[src/rtl/two_gates_pkg.sv]
// Shared constants for the two-gate observation cell.
package two_gates_pkg;

  localparam int TWO_GATES_CNT_W_DEFAULT = 8;

endpackage

[src/rtl/two_gates_net.sv]
// OR-then-AND gate pair; kept as explicit primitive instances so the
// netlist shows both gates until the optimiser chooses to fold them.
module two_gates_net (
  input  logic a,
  input  logic b,
  output logic c
);

  logic g1;

  or  u_g1 (g1, a, b);
  and u_g2 (c, a, g1);

endmodule

[src/rtl/two_gates_unit.sv]
// Two-gate cell with a registered copy of its output and a saturating
// counter of registered output transitions.
module two_gates_unit
  import two_gates_pkg::*;
#(
  parameter int CNT_W = TWO_GATES_CNT_W_DEFAULT
) (
  input  logic             clk,
  input  logic             rst,
  input  logic             a,
  input  logic             b,
  output logic             c,
  output logic             c_q,
  output logic [CNT_W-1:0] toggles
);

  localparam logic [CNT_W-1:0] CNT_ONE = CNT_W'(1);
  localparam logic [CNT_W-1:0] CNT_MAX = '1;

  logic changed;
  logic at_max;

  two_gates_net u_net (
    .a (a),
    .b (b),
    .c (c)
  );

  assign changed = (c != c_q);
  assign at_max  = (toggles == CNT_MAX);

  // The count is taken against the old c_q, so it lands on the same edge
  // that c_q picks up the new value.
  always_ff @(posedge clk) begin
    if (rst) begin
      c_q     <= 1'b0;
      toggles <= '0;
    end else begin
      c_q <= c;
      if (changed && !at_max) begin
        toggles <= toggles + CNT_ONE;
      end
    end
  end

endmodule

[config.mk]
export PLATFORM = ihp-sg13g2
export DESIGN_NAME = two_gates_unit
export DESIGN_NICKNAME = d
export VERILOG_FILES = /design/src/rtl/two_gates_pkg.sv /design/src/rtl/two_gates_net.sv /design/src/rtl/two_gates_unit.sv
export SDC_FILE = /design/constraint.sdc
export NUM_CORES = 1
export LEC_CHECK = 0
export BUFFER_PORTS_ARGS = -buffer_cell sg13g2_buf_4
export CAP_MARGIN = 20
export CORE_AREA = 18 18 81 84
export DETAILED_ROUTE_END_ITERATION = 8
export DIE_AREA = 0 0 99 102
export PLACE_DENSITY = 0.38
export SYNTH_ARGS = -nofsm -noshare
export SYNTH_HDL_FRONTEND = slang
export SYNTH_SLANG_ARGS = --single-unit
[constraint.sdc]
create_clock -name clk -period 1.1 [get_ports clk]
set_clock_uncertainty 0.15 [all_clocks]
set_input_delay 0.22 -clock clk [delete_from_list [all_inputs] [get_ports clk]]
set_output_delay 0.22 -clock clk [all_outputs]
set_load 0.03 [all_outputs]
==> key figures, run 1 <==
Outcome
  • Run status: completed

Routing
  • Avg WL per Cell: 17.8 µm
  • # DRC: 0
  • 1st-iter DRT viols: 10
  • DRT Wirelength: 1.58 mm
  • DRT Pass-1 Iters: 6
  • Total vias in the final route: 438
  • Via density per instance: 4.92
  • Routed Antenna Nets: 0

Placed design
  • Place WS: -5.67 ps
  • IO Port Bufs: 12
  • Post-Place Cells: 84
  • Routability cong.: 0.453
  • Post-DP HPWL: 1.32 mm

CTS
  • Worst-Skew Late Latency: 160 ps
  • Cts hold-fix bufs: 0
  • Root Driver: buf_2
  • CTS H-tree lvls: 1
  • Clock-pin slew on the worst setup and hold paths: 60 ps
  • CTS tree: built
  • Clock Path Buffers: 2
  • Clock Sinks: 9
  • Cts bufs inserted: 3

Critical path
  • Startpoint class of the critical path: flip-flop
  • Critical path, cell by cell: xor2_1, buf_2, and2_1, and4_1, a21oi_1
  • WS Path Type: flip-flop to flip-flop
  • Critical path endpoint category: flip-flop
  • Top delay family on crit path: simple AND/OR/NAND/NOR gates
  • Max stage delay on crit path: 200 ps
  • Worst Path Arrival: 900 ps
  • Crit-path slowest cell: dfrbpq_2
  • Worst path buffer plus inverter count: 1
  • Critical path fanouts, max: 5
  • Worst EP required: 990 ps

Hold path
  • Hold Crit Class: input pin to flip-flop

Power and ir drop
  • PD cells: 550 nW/µm²
  • Leak: 179 nW
  • Worst vdd ir: 0.00265 V

Timing
  • Setup violations, final: 0
  • Setup TNS: 0 ps
  • Maximum clock rate: 0.994 GHz
  • Worst slew pin tran: 161 ps
  • Pins Over Slew Limit: 0
  • Max-fanout violation count: 0
  • Part of the cycle the worst path needs: 0.915
  • Minimum clock period: 1010 ps
  • Final WS setup: 94.0 ps
  • Count of final hold-check violations: 0
  • Rel. slew slack: 0.936
  • Unrepaired setup endpoints after global routing: yes

Yosys
  • Ys flop type: dfrbpq_1
  • Syn avg cell area: 16.1 µm²
  • Yosys cell types: 16
  • Mapped cell area: 806 µm²
  • Mapped Cells: 50
  • Sequential area share after synthesis: 0.547
  • Yosys reg bits: 9
  • Yosys top cell by area: dfrbpq_1
  • Largest cells by area after synthesis: dfrbpq_1 (55%), a21oi_1 (7.9%), and2_1 (4.5%)
  • Area share of the largest cell type after synthesis: 0.547
  • Yosys Warn Count: 1

Global routing
  • First-pass GRT wire length: 2.70 mm
  • Initial antenna violation count: 0
  • GRT overflow: 0
  • Number of global-route vias before repair: 450
  • Largest net degree at the start of global routing: 7
  • Global-route usage over all layers: 0.0256

Job
  • Max Cap Viol: 0

Floorplanning
  • Die H: 102 µm
  • # rows: 17
  • Tapcells: 0
  • I/O pin cnt: 14
  • Initial Util: 0.201
  • Die Wd: 99 µm
  • Core area: 4010 µm²
  • Total die area: 10,100 µm²

Layout
  • # diodes: 0
  • Share of cells above drive strength 1: 0.202
  • Most frequent cells in the layout: buf_1 (15), buf_4 (12), tiehi (9)
  • Area growth syn-to-layout: 47.3%
  • Final core occ: 0.296
  • Net count, final: 94
  • Commonest non-fill, non-tap cell in the layout: buf_1
  • Final Non-Filler Cells: 89
## stage by stage
stage | cell area, µm² | hold slack (ps) | total power [W]
after CTS | 1180 | 42.1 | 0.000664
after global routing | 1190 | 31.9 | 0.000683
after detailed placement | 1140 | 156 | 0.000532
after floorplan | 865 | 123 | 0.000495
after global placement | 1140 | 164 | 0.000532
final | 1190 | 47.8 | 0.000653
## flip-flops by register name, summed over array words and instances (netlist names)
| register | flops |
|---|---|
| c_q | 1 |
| toggles | 8 |
## metal layers
layer,routed length (µm),GRT usage
Metal5,0,0
Metal3,676,0.0394
Metal4,27,0
Metal2,879,0.0654
## Yosys cell counts (2+ instances only)
cell type and n:
o21ai_1 4, and4_1 2, nand3_1 2, a21oi_1 7
nor2_1 5, inv_1 4, nand4_1 3, and2_1 4
nand2_1 4, dfrbpq_1 9
## worst paths after layout
path,startpoint,endpoint,slack (ps),depth (start not counted)
min,rst,toggles[7],50,2
min reg2reg,toggles[5],toggles[5],170,2
max reg2reg,c_q,toggles[4],90,5
max,c_q,toggles[4],90,5
## cell type report
type                    instances  area (µm²)
inverters                       4        21.8
clock buffers                   3        27.2
clock inverters                 1        5.44
multi-input cells              35         332
fillers                       283        2820
flip-flops and latches          9         443
tie cells                       9        65.3
repair buffers                 28         292
## report_power, final
group	internal (W)	switching, W
clock network	0.0000569	0.0000729
logic	0.0000291	0.0000381
registers	0.000452	0.00000339
## worst register-to-register path, stage delays in order (launching register included)
cell and delay [ps]:
dfrbpq_2 200, xor2_1 100, buf_2 110, and2_1 110, and4_1 170, a21oi_1 60
## logic make-up (layout without fill, tap and decap cells)
group,count (synthesis),count (layout),share of synthesized area
AOI/OAI and AO/OA,12,12,0.142
xor gates and xnor gates,1,1,0.0180
buffers and inverters,5,36,0.0360
DFF,9,9,0.547
other,1,9,0.00901
and+or+nand+nor,22,22,0.248
## what timing repair did
item,CTS,global route
setup buffers,0,1
setup endpoints to repair,0,4
gates resized for setup,0,1
Power figures use the tool's default switching activity.
==> run 2: changes to the inputs <==
ABC_AREA = 1   (was default)
BUFFER_PORTS_ARGS = default   (was -buffer_cell sg13g2_buf_4)
DONT_BUFFER_PORTS = 1   (was default)
GPL_TIMING_DRIVEN = 0   (was default)
PLACE_DENSITY = 0.36   (was 0.38)
==> key figures, run 2 <==
Global routing
  • Largest net degree at the start of global routing: 8
  • Global-route usage over all layers: 0.0251
  • GRT Metal3 Usage: 0.0450
  • GRT overflow: 0
  • Metal4 Resource Use GR: 0
  • Busiest layer in global routing: Metal2
  • First-pass GRT wire length: 2.66 mm
  • Initial antenna violation count: 0
  • Number of global-route vias before repair: 415
  • Metal2 Use GR: 0.0564

Outcome
  • Failing checks: negative setup slack
  • Run status: complete, but fails checks

Yosys
  • Largest cells by area after synthesis: dfrbpq_1 (49%), nand3_1 (13%), nand2_1 (6.5%)
  • Yosys cell types: 15
  • Most common cell in the netlist: nand3_1
  • Compound-Gate Fraction of Synth Area: 0.0711
  • Ys flop type: dfrbpq_1
  • Proportion of synthesized area in mux cells: 0
  • Area share of the largest cell type after synthesis: 0.494
  • Area share of and/or/nand/nor cells after synthesis: 0.285
  • Mapped cell area: 893 µm²
  • Yosys Warn Count: 1
  • Synth cell count leaders: nand3_1 (13), dfrbpq_1 (9), nand2_1 (8), a21oi_1 (6), inv_1 (6)
  • Syn avg cell area: 15.1 µm²
  • Sequential area share after synthesis: 0.494
  • Yosys reg bits: 9
  • Main combinational cell family by area after synthesis: simple AND/OR/NAND/NOR gates
  • Yosys top cell by area: dfrbpq_1
  • XOR/XNOR share of the synthesized area: 0.0976
  • Mapped Cells: 59

Power and ir drop
  • Worst vdd ir: 0.00224 V
  • Leak: 181 nW
  • PD cells: 602 nW/µm²
  • Pwr Total: 0.000675 W

Timing
  • Setup violations, final: 8
  • Final WS setup: -175 ps
  • Rel. slew slack: 0.906
  • Worst slew pin tran: 237 ps
  • Pins Over Slew Limit: 0
  • Part of the cycle the worst path needs: 1.16
  • Count of final hold-check violations: 0
  • Hold Slack: 52.5 ps
  • Max-fanout violation count: 0
  • Maximum clock rate: 0.784 GHz
  • Minimum clock period: 1280 ps
  • Unrepaired setup endpoints after global routing: yes

Floorplanning
  • Core area: 4010 µm²
  • I/O pin cnt: 14
  • # rows: 17
  • Die Wd: 99 µm
  • Tapcells: 0
  • Die H: 102 µm
  • Initial Util: 0.223
  • Total die area: 10,100 µm²

Layout
  • # diodes: 0
  • Number of flip-flops in the largest register: 8
  • Area growth syn-to-layout: 25.6%
  • Final core occ: 0.280
  • Share of cells above drive strength 1: 0.232
  • Most frequent cells in the layout: nand3_1 (13), tiehi (9), inv_1 (6), buf_1 (6), buf_2 (6)
  • Net count, final: 87
  • Regs by FF count: toggles x8, c_q x1
  • Final Non-Filler Cells: 82
  • Commonest non-fill, non-tap cell in the layout: nand3_1
  • Top reg by flops: toggles

CTS
  • CTS tree: built
  • Cts bufs inserted: 3
  • Worst-Skew Late Latency: 160 ps
  • Clock-pin slew on the worst setup and hold paths: 60 ps
  • CTS H-tree lvls: 1
  • Clock Path Buffers: 2
  • Clock Sinks: 9
  • Root Driver: buf_2

Critical path
  • Critical path, cell by cell: nand3_1, nor3_2, buf_2, nand4_1, buf_4, buf_1, nand3_1, a21oi_1
  • Worst EP required: 990 ps
  • Critical path endpoint category: flip-flop
  • Top delay family on crit path: simple AND/OR/NAND/NOR gates
  • Most frequent CP cell: nand3_1
  • Startpoint class of the critical path: flip-flop
  • Worst Path Arrival: 1170 ps
  • Max stage delay on crit path: 270 ps
  • Critical path fanouts, max: 5
  • WS Path Type: flip-flop to flip-flop
  • Crit-path slowest cell: dfrbpq_2
  • Worst path buffer plus inverter count: 3

Routing
  • Via density per instance: 5.15
  • DRT Wirelength: 1.68 mm
  • Total vias in the final route: 422
  • Metal3 WL: 851 µm
  • 1st-iter DRT viols: 24
  • WL Metal4: 15 µm
  • DRT Pass-1 Iters: 4
  • # DRC: 0
  • Routed Antenna Nets: 0
  • Metal2 wire length: 814 µm
  • Avg WL per Cell: 20.5 µm

Hold path
  • Hold Crit Class: input pin to flip-flop

Placed design
  • IO Port Bufs: 0
  • Post-DP HPWL: 1.20 mm
  • Post-Place Cells: 67
  • Routability cong.: 0.489

Job
  • Max Cap Viol: 0
==> run 2: logic make-up after synthesis <==
family | after synthesis
flip-flops | 9
other | 1
AO/OA/AOI/OAI | 7
AND/OR/NAND/NOR | 29
buffers and inverters | 7
XOR/XNOR | 6
==> run 2: area by class of cell <==
class,count,area [µm²]
plain buffers,1,7.26
clock buffers,3,27.2
clock inverters,1,5.44
fillers,286,2890
inverters,6,34.5
multi-input cells,42,421
flip-flops and latches,9,450
tie cells,9,65.3
repair buffers,11,111
==> run 2: path summary, 6_finish.rpt <==
kind / cells after the start / end / startpoint / slack (ps)
max: 8 / toggles[4] / toggles[1] / -180
min: 3 / toggles[0] / rst / 50
max reg2reg: 8 / toggles[4] / toggles[1] / -180
min reg2reg: 2 / toggles[4] / toggles[4] / 240
==> run 2: layer usage <==
| layer | vias up | share of wire |
|---|---|---|
| Metal1 | 240 | - |
| Metal3 | 2 | 0.51 |
| Metal2 | 180 | 0.48 |
| Metal4 | 0 | 0.0089 |
| Metal5 | - | 0 |
==> run 2: per-stage QoR <==
stage / setup slack (ps) / setup TNS, ps / area, µm²
4_1_cts: -149 / -891 / 1080
5_1_grt: -250 / -1680 / 1120
6_report: -175 / -1050 / 1120
2_1_floorplan: -75.8 / -323 / 960
3_5_place_dp: -291 / -1820 / 960
3_3_place_gp: -304 / -1940 / 960
==> run 2: what timing repair did <==
| item | 4_1_cts | 5_1_grt |
|---|---|---|
| setup buffers | 5 | 4 |
| resized for setup | 3 | 4 |
| pin swaps | 5 | 5 |
| hold buffers | 2 | 0 |
| endpoints found under the hold margin | 6 | 0 |
| endpoints found under the setup margin | 8 | 8 |
==> run 2: worst register-to-register path, stage delays in order, from the launching register on <==
cell	delay [ps]
dfrbpq_2	270
nand3_1	150
nor3_2	130
buf_2	110
nand4_1	90
buf_4	120
buf_1	70
nand3_1	40
a21oi_1	50
==> run 2: power by group <==
group          internal, W  switching (W)
logic            0.0000270      0.0000352
registers         0.000460      0.0000256
clock network    0.0000569      0.0000706
==> run 3: changes to the inputs <==
RECOVER_POWER = 50   (was default)
==> key figures, run 3 (same netlist as run 2, synthesis figures left out) <==
Timing
  • Max-fanout violation count: 0
  • Count of final hold-check violations: 0
  • Setup TNS: -1050 ps
  • Maximum clock rate: 0.784 GHz
  • Pins Over Slew Limit: 0
  • Minimum clock period: 1280 ps
  • Rel. slew slack: 0.906
  • Unrepaired setup endpoints after global routing: yes
  • Worst slew pin tran: 237 ps
  • Part of the cycle the worst path needs: 1.16
  • Final WS setup: -175 ps
  • Setup violations, final: 8

Floorplanning
  • Die H: 102 µm
  • Initial Util: 0.223
  • Core area: 4010 µm²
  • Total die area: 10,100 µm²
  • Die Wd: 99 µm
  • # rows: 17
  • I/O pin cnt: 14
  • Tapcells: 0

Routing
  • Routed Antenna Nets: 0
  • Metal2 wire length: 812 µm
  • DRT Wirelength: 1.68 mm
  • Avg WL per Cell: 20.5 µm
  • Via density per instance: 5.16
  • Total vias in the final route: 423
  • Top sig layer: Metal4
  • WL Metal4: 15 µm
  • 1st-iter DRT viols: 24
  • DRT Pass-1 Iters: 4
  • Metal3 WL: 851 µm
  • # DRC: 0

CTS
  • CTS tree: built
  • Clock Path Buffers: 2
  • Worst-Skew Late Latency: 160 ps
  • Clock Sinks: 9
  • CTS H-tree lvls: 1
  • Root Driver: buf_2
  • Clock-pin slew on the worst setup and hold paths: 60 ps
  • Cts bufs inserted: 3

Critical path
  • Worst EP required: 990 ps
  • Startpoint class of the critical path: flip-flop
  • Crit-path slowest cell: dfrbpq_2
  • Critical path endpoint category: flip-flop
  • Critical path fanouts, max: 5
  • Most frequent CP cell: nand3_1
  • Critical path, cell by cell: nand3_1, nor3_2, buf_2, nand4_1, buf_4, buf_1, nand3_1, a21oi_1
  • Worst path buffer plus inverter count: 3
  • Top delay family on crit path: simple AND/OR/NAND/NOR gates
  • Worst Path Arrival: 1170 ps
  • Max stage delay on crit path: 270 ps
  • WS Path Type: flip-flop to flip-flop

Global routing
  • Largest net degree at the start of global routing: 8
  • Global-route usage over all layers: 0.0251
  • GRT overflow: 0
  • First-pass GRT wire length: 2.66 mm
  • Initial antenna violation count: 0
  • Number of global-route vias before repair: 415

Outcome
  • Failing checks: negative setup slack
  • Run status: complete, but fails checks

Layout
  • Regs by FF count: toggles x8, c_q x1
  • Final core occ: 0.279
  • Fill cells: 285
  • Commonest non-fill, non-tap cell in the layout: nand3_1
  • # diodes: 0
  • Area growth syn-to-layout: 25.4%
  • Number of flip-flops in the largest register: 8
  • Most frequent cells in the layout: nand3_1 (13), tiehi (9), inv_1 (6), buf_1 (6), buf_2 (6)
  • Share of cells above drive strength 1: 0.220
  • Top reg by flops: toggles
  • Net count, final: 87

Power and ir drop
  • Worst vdd ir: 0.00391 V
  • Pwr Total: 0.000675 W
  • Leak: 181 nW
  • PD cells: 603 nW/µm²

Placed design
  • Post-DP HPWL: 1.20 mm
  • Routability cong.: 0.489
  • IO Port Bufs: 0
  • Place WS: -291 ps

Hold path
  • Hold Crit Class: input pin to flip-flop

Job
  • Max Cap Viol: 0
-- run 3: final cells by class --
| type | count | area [µm²] | share of cell area |
|---|---|---|---|
| multi-input combinational | 42 | 421 | 0.376 |
| clock inverter | 1 | 5.44 | 0.00486 |
| inverter | 6 | 34.5 | 0.0308 |
| timing repair buffer | 11 | 111 | 0.0989 |
| clock buffer | 3 | 27.2 | 0.0243 |
| tie | 9 | 65.3 | 0.0583 |
| sequential | 9 | 448 | 0.400 |
| buffer | 1 | 7.26 | 0.00648 |
-- run 3: timing repair --
action | CTS | global route
setup buffers | 5 | 4
endpoints found under the setup margin | 8 | 8
gates resized for setup | 3 | 4
pin swaps | 5 | 5
endpoints found under the hold margin | 6 | 0
hold buffers | 2 | 0
-- run 3: per-layer routing --
layer	up-vias	GRT usage
Metal1	241	-
Metal2	180	0.0564
Metal3	2	0.0450
Metal4	0	0
Metal5	-	0
-- run 3: worst paths after layout --
kind | end | slack [ps] | from | cells after the start
setup / recovery | toggles[4] | -180 | toggles[1] | 8
hold / removal | toggles[0] | 50 | rst | 3
setup reg to reg | toggles[4] | -180 | toggles[1] | 8
hold reg to reg | toggles[3] | 240 | toggles[3] | 2
-- run 3: where the power goes --
part | internal, W | switching, W
Sequential | 0.000460 | 0.0000256
Clock | 0.0000569 | 0.0000706
Combinational | 0.0000270 | 0.0000352
Total | 0.000544 | 0.000131
-- run 3: tightest hold or removal path: stages --
cell	delay [ps]
inv_1	40
nand2_1	40
nor2b_1	30
-- run 3: metrics by stage --
stage	area (µm²)	std cells	hold slack, ps
6_report	1120	82	52.5
3_5_place_dp	960	67	127
4_1_cts	1080	78	44.3
3_3_place_gp	960	67	128
2_1_floorplan	960	67	123
5_1_grt	1120	82	49.4
